**src/rtl/cram_access_arb_pkg.sv**
```systemverilog
// Shared types for the CRAM access arbiter: FSM state encoding, grant
// codes, and the forward/backward token structs used by the sequencers.
package cram_access_arb_pkg;

    // Data width carried by the forward token; the arbiter's WIDTH_DATA
    // is expected to match it.
    localparam int TK_DATA_W = 32;

    typedef enum logic [1:0] {
        IDLE   = 2'd0,
        GNT_ST = 2'd1,
        GNT_LD = 2'd2,
        DRAIN  = 2'd3
    } cram_arb_state_t;

    localparam logic [1:0] ARB_GNT_ST = 2'b01;
    localparam logic [1:0] ARB_GNT_LD = 2'b10;

    // Forward token: r marks the release (last word) of a store block.
    typedef struct packed {
        logic                 r;
        logic [TK_DATA_W-1:0] d;
    } FTk_t;

    // Backward token: n = stall/nack, t = session terminated, a reserved.
    typedef struct packed {
        logic a;
        logic t;
        logic n;
    } BTk_t;

endpackage

```
**src/rtl/cram_arb_watchdog.sv**
```systemverilog
// Idle watchdog for the CRAM arbiter: counts consecutive idle cycles of
// the current grant owner and flags expiry on the IDLE_TIMEOUT-th one.
module cram_arb_watchdog #(
    parameter int IDLE_TIMEOUT = 16
) (
    input  logic i_clk,
    input  logic i_rst,
    input  logic i_clr,
    input  logic i_inc,
    output logic o_expire
);

    logic [7:0] r_count;

    // Idle-cycle counter; any activity or loss of grant clears it
    always_ff @(posedge i_clk) begin
        if (i_rst || i_clr) begin
            r_count <= '0;
        end else if (i_inc) begin
            r_count <= r_count + 8'd1;
        end
    end

    // Expiry only on an idle cycle, so a request can never coincide with it
    assign o_expire = i_inc && (r_count == 8'(IDLE_TIMEOUT - 1));

endmodule

```
**src/rtl/cram_access_arb.sv**
```systemverilog
// Session arbiter sharing one single-port CRAM between a store and a load
// sequencer. Grants whole sessions, round-robin on ties, nacks the loser,
// and revokes a grant whose owner has gone idle.
// Build option: define CRAM_ARB_FIXED_PRIO_EN to make store win every tie
// (no last-owner history register).
module cram_access_arb
    import cram_access_arb_pkg::*;
#(
    parameter int WIDTH_DATA   = 32,
    parameter int WIDTH_ADDR   = 8,
    parameter int IDLE_TIMEOUT = 16
) (
    input  logic                  clock,
    input  logic                  reset,
    input  logic                  I_St_Req,
    input  logic [WIDTH_ADDR-1:0] I_St_Addr,
    input  FTk_t                  I_St_FTk,
    output BTk_t                  O_St_BTk,
    input  logic                  I_St_AccessEnd,
    input  logic                  I_St_Busy,
    input  logic                  I_Ld_Req,
    input  logic [WIDTH_ADDR-1:0] I_Ld_Addr,
    output BTk_t                  O_Ld_BTk,
    input  logic                  I_Ld_AccessEnd,
    input  logic                  I_Ld_Busy,
    output logic                  O_Ld_Valid,
    output logic [WIDTH_DATA-1:0] O_Ld_Data,
    output logic                  O_Mem_We,
    output logic                  O_Mem_Re,
    output logic [WIDTH_ADDR-1:0] O_Mem_Addr,
    output logic [WIDTH_DATA-1:0] O_Mem_Data,
    input  logic [WIDTH_DATA-1:0] I_Mem_Data,
    output logic [1:0]            O_Grant,
    output logic                  O_Busy
);

    cram_arb_state_t r_state;
    logic [1:0]      r_grant;
    logic            r_ld_vld;

    logic w_st_gnt;
    logic w_ld_gnt;
    logic w_st_end;
    logic w_ld_end;
    logic w_wd_inc;
    logic w_expire;
    logic w_pick_st;
    logic w_ld_vld;

    assign w_st_gnt = (r_state == GNT_ST);
    assign w_ld_gnt = (r_state == GNT_LD);
    assign w_st_end = w_st_gnt && (I_St_AccessEnd || I_St_FTk.r);
    assign w_ld_end = w_ld_gnt && I_Ld_AccessEnd;
    assign w_wd_inc = (w_st_gnt && !I_St_Req && !I_St_Busy) ||
                      (w_ld_gnt && !I_Ld_Req && !I_Ld_Busy);

    cram_arb_watchdog #(
        .IDLE_TIMEOUT(IDLE_TIMEOUT)
    ) u_watchdog (
        .i_clk   (clock),
        .i_rst   (reset),
        .i_clr   (!w_wd_inc),
        .i_inc   (w_wd_inc),
        .o_expire(w_expire)
    );

`ifdef CRAM_ARB_FIXED_PRIO_EN
    assign w_pick_st = I_St_Req;
`else
    logic r_last_ld;

    assign w_pick_st = I_St_Req && (!I_Ld_Req || r_last_ld);

    // Remember the side granted last; only consulted again in IDLE, so
    // recording it at grant time equals recording the owner in DRAIN
    always_ff @(posedge clock) begin
        if (reset) begin
            r_last_ld <= 1'b1;
        end else if (r_state == IDLE && (I_St_Req || I_Ld_Req)) begin
            r_last_ld <= !w_pick_st;
        end
    end
`endif

    // Session FSM with registered grant and read-valid
    always_ff @(posedge clock) begin
        if (reset) begin
            r_state  <= IDLE;
            r_grant  <= '0;
            r_ld_vld <= 1'b0;
        end else begin
            r_ld_vld <= w_ld_gnt && I_Ld_Req;
            case (r_state)
                IDLE: begin
                    if (I_St_Req || I_Ld_Req) begin
                        r_state <= w_pick_st ? GNT_ST : GNT_LD;
                        r_grant <= w_pick_st ? ARB_GNT_ST : ARB_GNT_LD;
                    end
                end
                GNT_ST: begin
                    if (w_st_end || w_expire) begin
                        r_state <= DRAIN;
                        r_grant <= '0;
                    end
                end
                GNT_LD: begin
                    if (w_ld_end || w_expire) begin
                        r_state <= DRAIN;
                        r_grant <= '0;
                    end
                end
                DRAIN: begin
                    r_state <= IDLE;
                end
                default: begin
                    r_state <= IDLE;
                    r_grant <= '0;
                end
            endcase
        end
    end

    // Memory port steering and back-prop tokens, all forced low in reset
    always_comb begin
        O_Mem_We   = 1'b0;
        O_Mem_Re   = 1'b0;
        O_Mem_Addr = '0;
        O_Mem_Data = '0;
        O_St_BTk   = '0;
        O_Ld_BTk   = '0;
        if (!reset) begin
            if (w_st_gnt) begin
                O_Mem_We   = I_St_Req;
                O_Mem_Addr = I_St_Addr;
                O_Mem_Data = WIDTH_DATA'(I_St_FTk.d);
            end else if (w_ld_gnt) begin
                O_Mem_Re   = I_Ld_Req;
                O_Mem_Addr = I_Ld_Addr;
            end
            O_St_BTk.n = I_St_Req && !w_st_gnt;
            O_Ld_BTk.n = I_Ld_Req && !w_ld_gnt;
            O_St_BTk.t = w_st_end || (w_st_gnt && w_expire);
            O_Ld_BTk.t = w_ld_end || (w_ld_gnt && w_expire);
        end
    end

    // The macro registers its read data; qualify it with our registered valid
    assign w_ld_vld   = r_ld_vld && !reset;
    assign O_Ld_Valid = w_ld_vld;
    assign O_Ld_Data  = w_ld_vld ? I_Mem_Data : '0;
    assign O_Grant    = r_grant;
    assign O_Busy     = |r_grant;

endmodule

```
**config.mk**
```make
export PLATFORM = asap7
export DESIGN_NAME = cram_access_arb
export DESIGN_NICKNAME = d
export VERILOG_FILES = /design/src/rtl/cram_access_arb_pkg.sv /design/src/rtl/cram_arb_watchdog.sv /design/src/rtl/cram_access_arb.sv
export SDC_FILE = /design/constraint.sdc
export NUM_CORES = 1
export LEC_CHECK = 0
export ABC_CLOCK_PERIOD_IN_PS = 230
export BUFFER_PORTS_ARGS = -buffer_cell BUFx2_ASAP7_75t_R
export CELL_PAD_IN_SITES_DETAIL_PLACEMENT = 0
export CELL_PAD_IN_SITES_GLOBAL_PLACEMENT = 1
export CORE_MARGIN = 1.5
export CORE_UTILIZATION = 20
export CORNER = TC
export DETAILED_ROUTE_END_ITERATION = 16
export PLACE_DENSITY_LB_ADDON = 0.1
export SYNTH_ARGS = -nofsm -noshare
export SYNTH_HDL_FRONTEND = slang
export SYNTH_SLANG_ARGS = --single-unit
export TNS_END_PERCENT = 5
```
**constraint.sdc**
```tcl
# times in ps, capacitances in fF
create_clock -name clock -period 230 [get_ports clock]
set_input_delay 46 -clock clock [delete_from_list [all_inputs] [get_ports clock]]
set_output_delay 46 -clock clock [all_outputs]
set_load 0.5 [all_outputs]
```
==> metrics.csv, run 1 <==
stage;metric;value;unit
outcome;status;finished, violations left;
outcome;failing checks;negative setup slack;
synth;Yosys reg bits;14;
floorplanning;Die Ht;12.59;um
sta;Final Skew;3.026;ps
sta;final hold vios;0;
detailed_routing;M2 Wirelength;268;um
place;dpl cell area;34.55;um^2
pwr;VDD IR max;0.004278;V
floorplanning;Core ar.;90.32;um^2
sta;unrepaired setup endpoints after global routing;true;
place;Port Buf Inserts;170;
sta;Tightest Pin Transition;60.44;ps
synth;top cell type's share of synthesized area;0.3233;
synth;dominant cells by area after synthesis;AND2x2 (32%), DFFHQNx1 (22%), AO32x1 (5.1%);
synth;Post-Synthesis Cell Area;18.40;um^2
floorplanning;full die area;158.5;um^2
setup_path;WP data required;184;ps
clock_network;clock slew at reported path FFs;27;ps
floorplanning;initial core utilization;0.2037;
detailed_routing;initial DRC count;23;
synth;largest area contributor in the netlist;AND2x2;
synth;Synth top cells by count;AND2x2 (68), DFFHQNx1 (14), BUFx2 (12);
setup_path;r2r setup slk;-30;ps
detailed_routing;post-DR wirelength/cell;1.827;um
sta;Final min period;287.1;ps
place;Routability Congestion;0.5261;
final_layout;Post-Layout Inst Area;35.63;um^2
clock_network;Root Driver;BUFx2;
worst_hold_path;hold path startpoint;I_Ld_Req;
pwr;switching power;0.1581;mW
detailed_routing;drt first pass iters;2;
clock_network;total CTS buffers;3;
clock_network;Skew-Pair Late Insertion Delay;43;ps
setup_path;CP Capture Type;primary output;
sta;fmax;3484;MHz
worst_hold_path;WHS Endpoint;r_ld_vld;
final_layout;nets;453;
detailed_routing;WL M4;78;um
setup_path;critical path peak fanout;5;
setup_path;Critical Path AT;241;ps
pwr;Power Internal;0.2922;mW
pwr;total power;0.4503;mW
floorplanning;row cnt;35;
final_layout;Final Core Density;0.3945;
synth;FFs w/ async S/R, synth;0;
pwr;Sw Ratio;0.3510;
global_route;GR Overflow Total;0;
synth;Avg Cell Area, Syn;0.1082;um^2
synth;Primary FF master, synth;DFFHQNx1;
worst_hold_path;hold path depth;3;
sta;# setup viols final;83;
place;pre-CTS setup slack;-10.14;ps
setup_path;FF-to-FF path depth;8;
global_route;via count of the first global-routing pass;2198;
job;Max Cap Viol;0;
detailed_routing;via count;2279;
detailed_routing;ANT nets after route;0;
sta;Final Max Tran Viols;0;
floorplanning;Top-Level Pins;173;
pwr;Clk pwr share;0.102;
sta;period utilization;1.248;
global_route;first-pass GRT wire length;1.186;mm
global_route;Global Route Usage Sum;0.05749;
sta;final worst slack;-57.07;ps
synth;YS warnings;1;
pwr;Comb power frac;0.661;
final_layout;fillers;516;
setup_path;CP Launch Type;register;
detailed_routing;DRC;0;
clock_network;CTS max path bufs;2;
synth;sequential share of the synthesized area;0.2219;
clock_network;Max H-tree Level;1;
pwr;Pleak;42.23;nW
final_layout;share of cells above drive strength 1;0.8264;
setup_path;critical path class;reg -> out;
pwr;Pwr Density;12640;nW/um^2
detailed_routing;M3 routed WL;331;um
detailed_routing;wirelength, routed;791;um
synth;Synth cell types;27;
synth;most frequent cell after synthesis;AND2x2;
clock_network;clock tree sinks;14;
final_layout;synthesis-to-layout area growth;93.66;%
floorplanning;Die Wd;12.59;um
worst_hold_path;Tightest Hold Check Type;in -> reg;
sta;setup_tns;-2601;ps
pwr;Sequential Power Share;0.236;
final_layout;Inserted Diodes;0;
place;post-DP HPWL;719.4;um
detailed_routing;Vias/cell;5.263;
setup_path;RR Startpoint;r_state[1];
clock_network;CTS tree;done;
sta;slew margin rel.;0.8111;
global_route;pin count of the biggest net entering global routing;34;
synth;cells after synthesis;170;
setup_path;worst reg2reg path endpoint;r_state[1];
[power by group through the flow]
stage          sequential, mW  clock, mW  combinational [mW]
4_1_cts                 0.106     0.0468               0.301
5_1_grt                 0.107     0.0495               0.314
3_5_place_dp            0.110          0               0.284
2_1_floorplan           0.109          0               0.156
6_report                0.106     0.0460               0.298
3_3_place_gp            0.110          0               0.285
[registers in the layout, indices dropped and copies added, names as in the netlist]
| signal | flops |
|---|---|
| O_Grant | 2 |
| r_last_ld | 1 |
| r_ld_vld | 1 |
| r_state | 2 |
| u_watchdog.r_count | 8 |
[repair_timing]
| item | in CTS | in global routing |
|---|---|---|
| setup buffers | 2 | 1 |
| endpoints found under the setup margin | 85 | 87 |
| hold buffers | 0 | 0 |
| pin swaps | 6 | 7 |
| resized for setup | 9 | 2 |
[how the worst max path moves through the flow]
| stage | start | to | slack (ps) | cells past startpoint |
|---|---|---|---|---|
| 2_1_floorplan | u_watchdog.r_count[0] | u_watchdog.r_count[7] | -21 | 5 |
| 6_report | r_state[1] | O_St_BTk[1] | -57 | 5 |
| 5_1_grt | r_state[1] | O_St_BTk[1] | -69 | 5 |
| 4_1_cts | r_state[1] | O_St_BTk[1] | -59 | 5 |
| 3_3_place_gp | r_state[0] | O_Mem_Data[18] | -8 | 5 |
| 3_5_place_dp | r_state[1] | O_Ld_BTk[1] | -10 | 5 |
[critical path, stage by stage (launching register included)]
cell and delay [ps]:
DFFHQNx1 71, INVx2 15, OR4x1 39, AOI211x1 27
OA21x2 29, BUFx3 16
[cell type report]
type | instances | area, um^2 | share of cell area
clock buffers | 4 | 0.3353 | 0.009411
inverters | 8 | 0.3937 | 0.01105
multi-input cells | 134 | 13.12 | 0.3682
flip-flops and latches | 14 | 4.082 | 0.1146
well taps | 70 | 2.041 | 0.05728
tie cells | 2 | 0.08748 | 0.002455
repair buffers | 201 | 15.57 | 0.4370
[metal layers]
layer  vias to the layer above  GRT usage  part of all wire
M1                         950          -                 -
M2                        1019     0.1047              0.34
M3                         189     0.1057              0.42
M4                         121    0.03045             0.099
M5                           0    0.04420              0.14
M6                           0          0                 0
M7                           -          0                 0
[metrics by stage]
step | cells | hold slack (ps)
finish | 433 | 38.76
global route | 433 | 38.31
CTS | 432 | 39.04
detailed placement | 426 | 74.93
global placement | 426 | 74.52
floorplan | 171 | 47.85
[cells by family (layout without fill, tap and decap cells)]
| kind of cell | count (synthesis) | in the layout | share of synthesized area |
|---|---|---|---|
| AOI/OAI and AO/OA | 29 | 29 | 0.1799 |
| and+or+nand+nor | 102 | 102 | 0.4968 |
| other | 1 | 2 | 0.002377 |
| buffers and inverters | 21 | 213 | 0.07290 |
| xor gates and xnor gates | 3 | 3 | 0.02615 |
| DFF | 14 | 14 | 0.2219 |
[placed cells by master (no fill, tap or decap), types with 2 or more instances in the layout]
cell type / instances
OAI21x1: 5
OR4x1: 2
BUFx3: 27
NOR2x1: 4
AND3x1: 8
OA21x2: 5
AND4x1: 5
NAND2x1: 3
NAND2x2: 2
AO21x2: 4
DFFHQNx1: 14
AND2x2: 67
XOR2x2: 3
INVx1: 5
AOI21x1: 2
OR2x2: 2
AND2x4: 2
BUFx2: 171
AO32x1: 8
AND3x2: 3
OR3x1: 3
OA211x2: 2
BUFx6f: 4
BUFx4f: 2
TIELOx1: 2
INVx2: 3
Note: power is estimated with default switching activity, not from simulation.
==> run 2, diff against run 1 <==
--- a/config.mk
+++ b/config.mk
@@ -13,7 +13,7 @@
 export CORE_UTILIZATION = 20
 export CORNER = TC
 export DETAILED_ROUTE_END_ITERATION = 16
-export PLACE_DENSITY_LB_ADDON = 0.1
+export PLACE_DENSITY = 0.81
 export SYNTH_ARGS = -nofsm -noshare
 export SYNTH_HDL_FRONTEND = slang
 export SYNTH_SLANG_ARGS = --single-unit
==> metrics.csv, run 2 (synthesized netlist as in run 1, its figures left out) <==
stage;metric;value;unit;change
detailed_routing;ANT nets after route;0;;unchanged
detailed_routing;drt first pass iters;3;;was 2
global_route;first-pass GRT wire length;1.227;mm;was 1.186 mm
sta;Final Max Tran Viols;0;;unchanged
final_layout;max reg flops;8;;unchanged
sta;Final Skew;2.725;ps;was 3.026 ps
final_layout;commonest non-fill, non-tap cell in the layout;BUFx2;;unchanged
global_route;Global Route Usage Sum;0.05933;;was 0.05749
pwr;Power Internal;0.2968;mW;was 0.2922 mW
setup_path;critical path's largest stage delay;64;ps;was 71 ps
setup_path;critical path buffer and inverter count;2;;unchanged
clock_network;clock slew at reported path FFs;26;ps;was 27 ps
detailed_routing;M3 routed WL;330;um;was 331 um
floorplanning;row cnt;35;;unchanged
clock_network;CTS tree;done;;unchanged
place;Port Buf Inserts;170;;unchanged
place;dpl cell area;34.38;um^2;was 34.55 um^2
detailed_routing;DRC;0;;unchanged
pwr;Pwr Density;12910;nW/um^2;was 12640 nW/um^2
final_layout;synthesis-to-layout area growth;92.55;%;was 93.66%
clock_network;CTS Hold Bufs;0;;unchanged
pwr;Sequential Power Share;0.232;;was 0.236
clock_network;clock tree sinks;14;;unchanged
global_route;GR Overflow Total;0;;unchanged
floorplanning;Die Wd;12.59;um;unchanged
clock_network;Root Driver;BUFx2;;unchanged
outcome;failing checks;negative setup slack;;unchanged
detailed_routing;WL M4;98;um;was 78 um
place;Routability Congestion;0.5375;;was 0.5261
outcome;status;finished, violations left;;unchanged
sta;slew margin rel.;0.8150;;was 0.8111
detailed_routing;post-DR wirelength/cell;1.933;um;was 1.827 um
sta;final hold vios;0;;unchanged
sta;Final min period;290.2;ps;was 287.1 ps
clock_network;Max H-tree Level;1;;unchanged
job;Max Cap Viol;0;;unchanged
final_layout;Post-Layout Inst Area;35.43;um^2;was 35.63 um^2
detailed_routing;wirelength, routed;835;um;was 791 um
floorplanning;Die Ht;12.59;um;unchanged
floorplanning;full die area;158.5;um^2;unchanged
sta;fmax;3446;MHz;was 3484 MHz
floorplanning;Top-Level Pins;173;;unchanged
final_layout;commonest non-fill, non-tap cells in the layout;BUFx2 (170), AND2x2 (66), BUFx3 (29), DFFHQNx1 (14);;was BUFx2 (171), AND2x2 (67), BUFx3 (27), DFFHQNx1 (14)
clock_network;total CTS buffers;3;;unchanged
global_route;pin count of the biggest net entering global routing;26;;was 34
pwr;Pleak;41.62;nW;was 42.23 nW
final_layout;nets;452;;was 453
worst_hold_path;Tightest Hold Check Type;in -> reg;;unchanged
final_layout;Inserted Diodes;0;;unchanged
setup_path;critical path peak fanout;3;;was 5
sta;final worst slack;-60.23;ps;was -57.07 ps
setup_path;WP data required;184;ps;about the same
global_route;via count of the first global-routing pass;2322;;was 2198
detailed_routing;initial DRC count;66;;was 23
setup_path;CP Launch Type;register;;unchanged
pwr;Comb power frac;0.670;;was 0.661
clock_network;CTS max path bufs;2;;unchanged
detailed_routing;Vias/cell;5.442;;was 5.263
sta;Tightest Pin Transition;59.19;ps;was 60.44 ps
detailed_routing;M2 Wirelength;305;um;was 268 um
detailed_routing;Top Layer Used;M5;;unchanged
pwr;Sw Ratio;0.3509;;was 0.3510
setup_path;slowest CP cell;DFFHQNx1;;unchanged
sta;unrepaired setup endpoints after global routing;true;;unchanged
place;pre-CTS setup slack;-13.24;ps;was -10.14 ps
setup_path;Critical Path, Cell by Cell;BUFx6f -> OR4x1 -> AOI211x1 -> OA21x2 -> BUFx3;;was INVx2 -> OR4x1 -> AOI211x1 -> OA21x2 -> BUFx3
place;post-DP HPWL;740.3;um;was 719.4 um
final_layout;share of cells above drive strength 1;0.8287;;was 0.8264
setup_path;critical path class;reg -> out;;unchanged
pwr;Clk pwr share;0.098;;was 0.102
floorplanning;Core ar.;90.32;um^2;unchanged
setup_path;critical path's top delay family;flip-flops;;unchanged
final_layout;Largest Register;u_watchdog.r_count;;unchanged
setup_path;Critical Path AT;244;ps;was 241 ps
detailed_routing;via count;2351;;was 2279
sta;# setup viols final;75;;was 83
sta;period utilization;1.262;;was 1.248
pwr;VDD IR max;0.003789;V;was 0.004278 V
setup_path;CP Capture Type;primary output;;unchanged
pwr;switching power;0.1605;mW;was 0.1581 mW
floorplanning;initial core utilization;0.2037;;unchanged
clock_network;Skew-Pair Late Insertion Delay;42;ps;was 43 ps
-- run 2: metrics by stage --
stage               power [mW]  instances  hold WS [ps]    util  setup TNS (ps)
floorplan               0.2643        171         47.85       -          -319.0
CTS                     0.4508        431         41.31  0.3890           -2284
detailed placement      0.3907        424         69.79  0.3806          -101.8
global route            0.4781        432         41.32  0.3923           -2894
global placement        0.3886        424         69.52  0.3806          -61.43
finish                  0.4573        432         41.67  0.3923           -2203
-- run 2: metal layers --
layer	GRT usage	vias up
M2	0.1237	1085
M7	0	-
M5	0.04446	0
M1	-	948
M3	0.09786	220
M4	0.02972	98
M6	0	0
-- run 2: final timing paths --
check / start / endpoint / slack (ps) / depth (start not counted)
worst min-delay path: I_Ld_Req / r_ld_vld / 42 / 3
worst max-delay path: r_state[0] / O_St_BTk[1] / -60 / 5
worst min register to register: u_watchdog.r_count[6] / u_watchdog.r_count[6] / 70 / 2
worst max register to register: r_state[0] / r_state[1] / -5 / 6
-- run 2: tightest hold or removal path, stage by stage --
cell	delay [ps]
BUFx2	16
BUFx3	20
AND3x1	17
-- run 2: power by group through the flow --
stage,Sequential [mW],Combinational [mW],Clock [mW]
global route,0.107,0.323,0.0477
detailed placement,0.109,0.281,0
finish,0.106,0.306,0.0449
floorplan,0.109,0.156,0
global placement,0.109,0.280,0
CTS,0.106,0.299,0.0456
-- run 2: area by class of cell --
| cell class | instances | area (um^2) |
|---|---|---|
| clock buffer | 4 | 0.3353 |
| tie | 2 | 0.08748 |
| multi-input combinational | 134 | 13.19 |
| inverter | 8 | 0.3937 |
| sequential | 14 | 4.082 |
| timing repair buffer | 200 | 15.29 |
| fill | 482 | 54.89 |
| tap | 70 | 2.041 |
-- run 2: repair_timing --
item	CTS	global route
setup endpoints to repair	79	88
resized for setup	6	6
cloned	1	0
setup buffers	2	1
pin swaps	11	5
==> run 3, diff against run 2 <==
--- a/config.mk
+++ b/config.mk
@@ -6,7 +6,7 @@
 export NUM_CORES = 1
 export LEC_CHECK = 0
 export ABC_CLOCK_PERIOD_IN_PS = 230
-export BUFFER_PORTS_ARGS = -buffer_cell BUFx2_ASAP7_75t_R
+export BUFFER_PORTS_ARGS = -buffer_cell BUFx3_ASAP7_75t_R
 export CELL_PAD_IN_SITES_DETAIL_PLACEMENT = 0
 export CELL_PAD_IN_SITES_GLOBAL_PLACEMENT = 1
 export CORE_MARGIN = 1.5
==> metrics.csv, run 3 (synthesized netlist as in run 1, its figures left out) <==
stage;metric;value;unit;change
outcome;status;finished, violations left;;unchanged
outcome;failing checks;negative setup slack;;unchanged
setup_path;r2r setup slk;-16;ps;was -5 ps
floorplanning;Die Wd;12.59;um;unchanged
final_layout;non-filler cells, final;428;;was 432
setup_path;worst reg2reg path endpoint;u_watchdog.r_count[7];;was r_state[1]
global_route;first-pass GRT wire length;1.242;mm;was 1.227 mm
pwr;VDD IR max;0.004256;V;was 0.003789 V
final_layout;synthesis-to-layout area growth;103.8;%;was 92.55%
setup_path;critical path peak fanout;3;;unchanged
final_layout;nets;448;;was 452
sta;unrepaired setup endpoints after global routing;true;;unchanged
pwr;switching power;0.1621;mW;was 0.1605 mW
setup_path;RR Startpoint;u_watchdog.r_count[1];;was r_state[0]
setup_path;Critical path origin;r_state[0];;unchanged
clock_network;Max H-tree Level;1;;unchanged
final_layout;footprint of the multi-input gates;13.12;um^2;was 13.19 um^2
sta;Tightest Pin Transition;58.80;ps;was 59.19 ps
pwr;Sequential Power Share;0.219;;was 0.232
place;dpl cell area;36.60;um^2;was 34.38 um^2
place;Routability Congestion;0.5242;;was 0.5375
global_route;via count of the first global-routing pass;2215;;was 2322
global_route;pin count of the biggest net entering global routing;34;;was 26
detailed_routing;ANT nets after route;0;;unchanged
pwr;Clk pwr share;0.093;;was 0.098
place;post-DP HPWL;730.3;um;was 740.3 um
clock_network;Root Driver;BUFx2;;unchanged
setup_path;FF-to-FF path depth;5;;was 6
clock_network;CTS Hold Bufs;0;;unchanged
floorplanning;Die Ht;12.59;um;unchanged
final_layout;Largest Register;u_watchdog.r_count;;unchanged
floorplanning;row cnt;35;;unchanged
final_layout;Post-Layout Inst Area;37.50;um^2;was 35.43 um^2
detailed_routing;Vias/cell;5.428;;was 5.442
clock_network;CTS max path bufs;2;;unchanged
pwr;Sw Ratio;0.3367;;was 0.3509
worst_hold_path;Tightest Hold Check Type;in -> reg;;unchanged
place;dpl cells;421;;was 424
floorplanning;Top-Level Pins;173;;unchanged
final_layout;commonest non-fill, non-tap cells in the layout;BUFx3 (192), AND2x2 (67), DFFHQNx1 (14), AND3x1 (8), AO32x1 (8);;was BUFx2 (170), AND2x2 (66), BUFx3 (29), DFFHQNx1 (14)
global_route;GR Overflow Total;0;;unchanged
floorplanning;initial core utilization;0.2037;;unchanged
detailed_routing;wirelength, routed;835;um;unchanged
final_layout;fillers;484;;was 482
setup_path;CP Capture Type;primary output;;unchanged
final_layout;Inserted Diodes;0;;unchanged
global_route;Global Route Usage Sum;0.06058;;was 0.05933
detailed_routing;initial DRC count;24;;was 66
pwr;Pwr Density;12840;nW/um^2;was 12910 nW/um^2
place;Port Buf Inserts;170;;unchanged
setup_path;CP endpoint;O_St_BTk[1];;unchanged
sta;slew margin rel.;0.8163;;was 0.8150
setup_path;Critical Path AT;243;ps;was 244 ps
pwr;Comb power frac;0.687;;was 0.670
setup_path;CP Launch Type;register;;unchanged
detailed_routing;post-DR wirelength/cell;1.951;um;was 1.933 um
final_layout;Final Core Density;0.4152;;was 0.3923
final_layout;commonest non-fill, non-tap cell in the layout;BUFx3;;was BUFx2
clock_network;Skew-Pair Late Insertion Delay;43;ps;was 42 ps
sta;final hold vios;0;;unchanged
sta;Final Skew;3.409;ps;was 2.725 ps
clock_network;CTS tree;done;;unchanged
final_layout;share of cells above drive strength 1;0.8240;;was 0.8287
clock_network;clock slew at reported path FFs;26;ps;about the same
sta;fmax;3457;MHz;was 3446 MHz
sta;Final min period;289.3;ps;was 290.2 ps
pwr;Power Internal;0.3193;mW;was 0.2968 mW
floorplanning;full die area;158.5;um^2;unchanged
clock_network;total CTS buffers;3;;unchanged
final_layout;max reg flops;8;;unchanged
pwr;Pleak;48.74;nW;was 41.62 nW
sta;Final Max Tran Viols;0;;unchanged
clock_network;clock tree sinks;14;;unchanged
detailed_routing;DRC;0;;unchanged
sta;period utilization;1.258;;was 1.262
floorplanning;Core ar.;90.32;um^2;unchanged
sta;# setup viols final;83;;was 75
job;Max Cap Viol;0;;unchanged
sta;final worst slack;-59.30;ps;was -60.23 ps
final_layout;FF/Latch Area;4.082;um^2;unchanged
setup_path;WP data required;184;ps;about the same
setup_path;critical path class;reg -> out;;unchanged
detailed_routing;drt first pass iters;2;;was 3
detailed_routing;via count;2323;;was 2351
run 3: cell types whose count changed in the layout (fill, tap and decap cells not counted), sizes merged:
cell | previous run | this run
BUF | 204 | 200
run 3: per-layer routing:
metal / routed length [um] / vias to the layer above / track usage
M1: - / 940 / -
M2: 306 / 1068 / 0.1231
M3: 341 / 215 / 0.1048
M4: 102 / 100 / 0.03512
M5: 85 / 0 / 0.03764
M6: 0 / 0 / 0
M7: 0 / - / 0
run 3: worst min path at each step:
stage | from | endpoint | slack, ps | depth (start not counted)
finish | I_Ld_Req | r_ld_vld | 39 | 3
global route | I_Ld_Req | r_ld_vld | 37 | 3
CTS | I_Ld_Req | r_ld_vld | 37 | 3
detailed placement | u_watchdog.r_count[6] | u_watchdog.r_count[6] | 71 | 2
global placement | u_watchdog.r_count[6] | u_watchdog.r_count[6] | 70 | 2
floorplan | I_Ld_Req | r_ld_vld | 48 | 1
run 3: critical path: stages (launching register included):
cell and delay, ps:
DFFHQNx1 62, BUFx3 27, OR4x1 40, AOI211x1 25
OA21x2 29, BUFx3 17
run 3: per-stage QoR:
stage	hold WS (ps)	total power, mW	setup TNS [ps]	worst slack [ps]
2_1_floorplan	47.85	0.2643	-319.0	-21.33
3_3_place_gp	70.15	0.4154	-70.16	-11.79
3_5_place_dp	70.74	0.4173	-196.7	-13.79
4_1_cts	37.40	0.4787	-2238	-62.06
5_1_grt	36.54	0.5032	-2987	-69.67
6_report	39.02	0.4814	-2084	-59.30
run 3: power groups by stage:
stage / logic (mW) / registers, mW / clock network (mW)
6_report: 0.331 / 0.106 / 0.0449
5_1_grt: 0.348 / 0.106 / 0.0491
4_1_cts: 0.327 / 0.106 / 0.0460
3_5_place_dp: 0.307 / 0.110 / 0
3_3_place_gp: 0.306 / 0.109 / 0
2_1_floorplan: 0.156 / 0.109 / 0
run 3: cell type report:
cell class,instances,share of cell area
Timing Repair Buffer,196,0.4650
Multi-Input combinational cell,134,0.3499
Sequential cell,14,0.1089
Tap cell,70,0.05443
Inverter,8,0.01050
Clock buffer,4,0.008942
Tie cell,2,0.002333
run 3: timing repair:
| item | 4_1_cts | 5_1_grt |
|---|---|---|
| gates resized for setup | 7 | 2 |
| pin swaps | 9 | 4 |
| cloned | 1 | 0 |
| setup buffers | 1 | 1 |
| setup endpoints to repair | 85 | 87 |
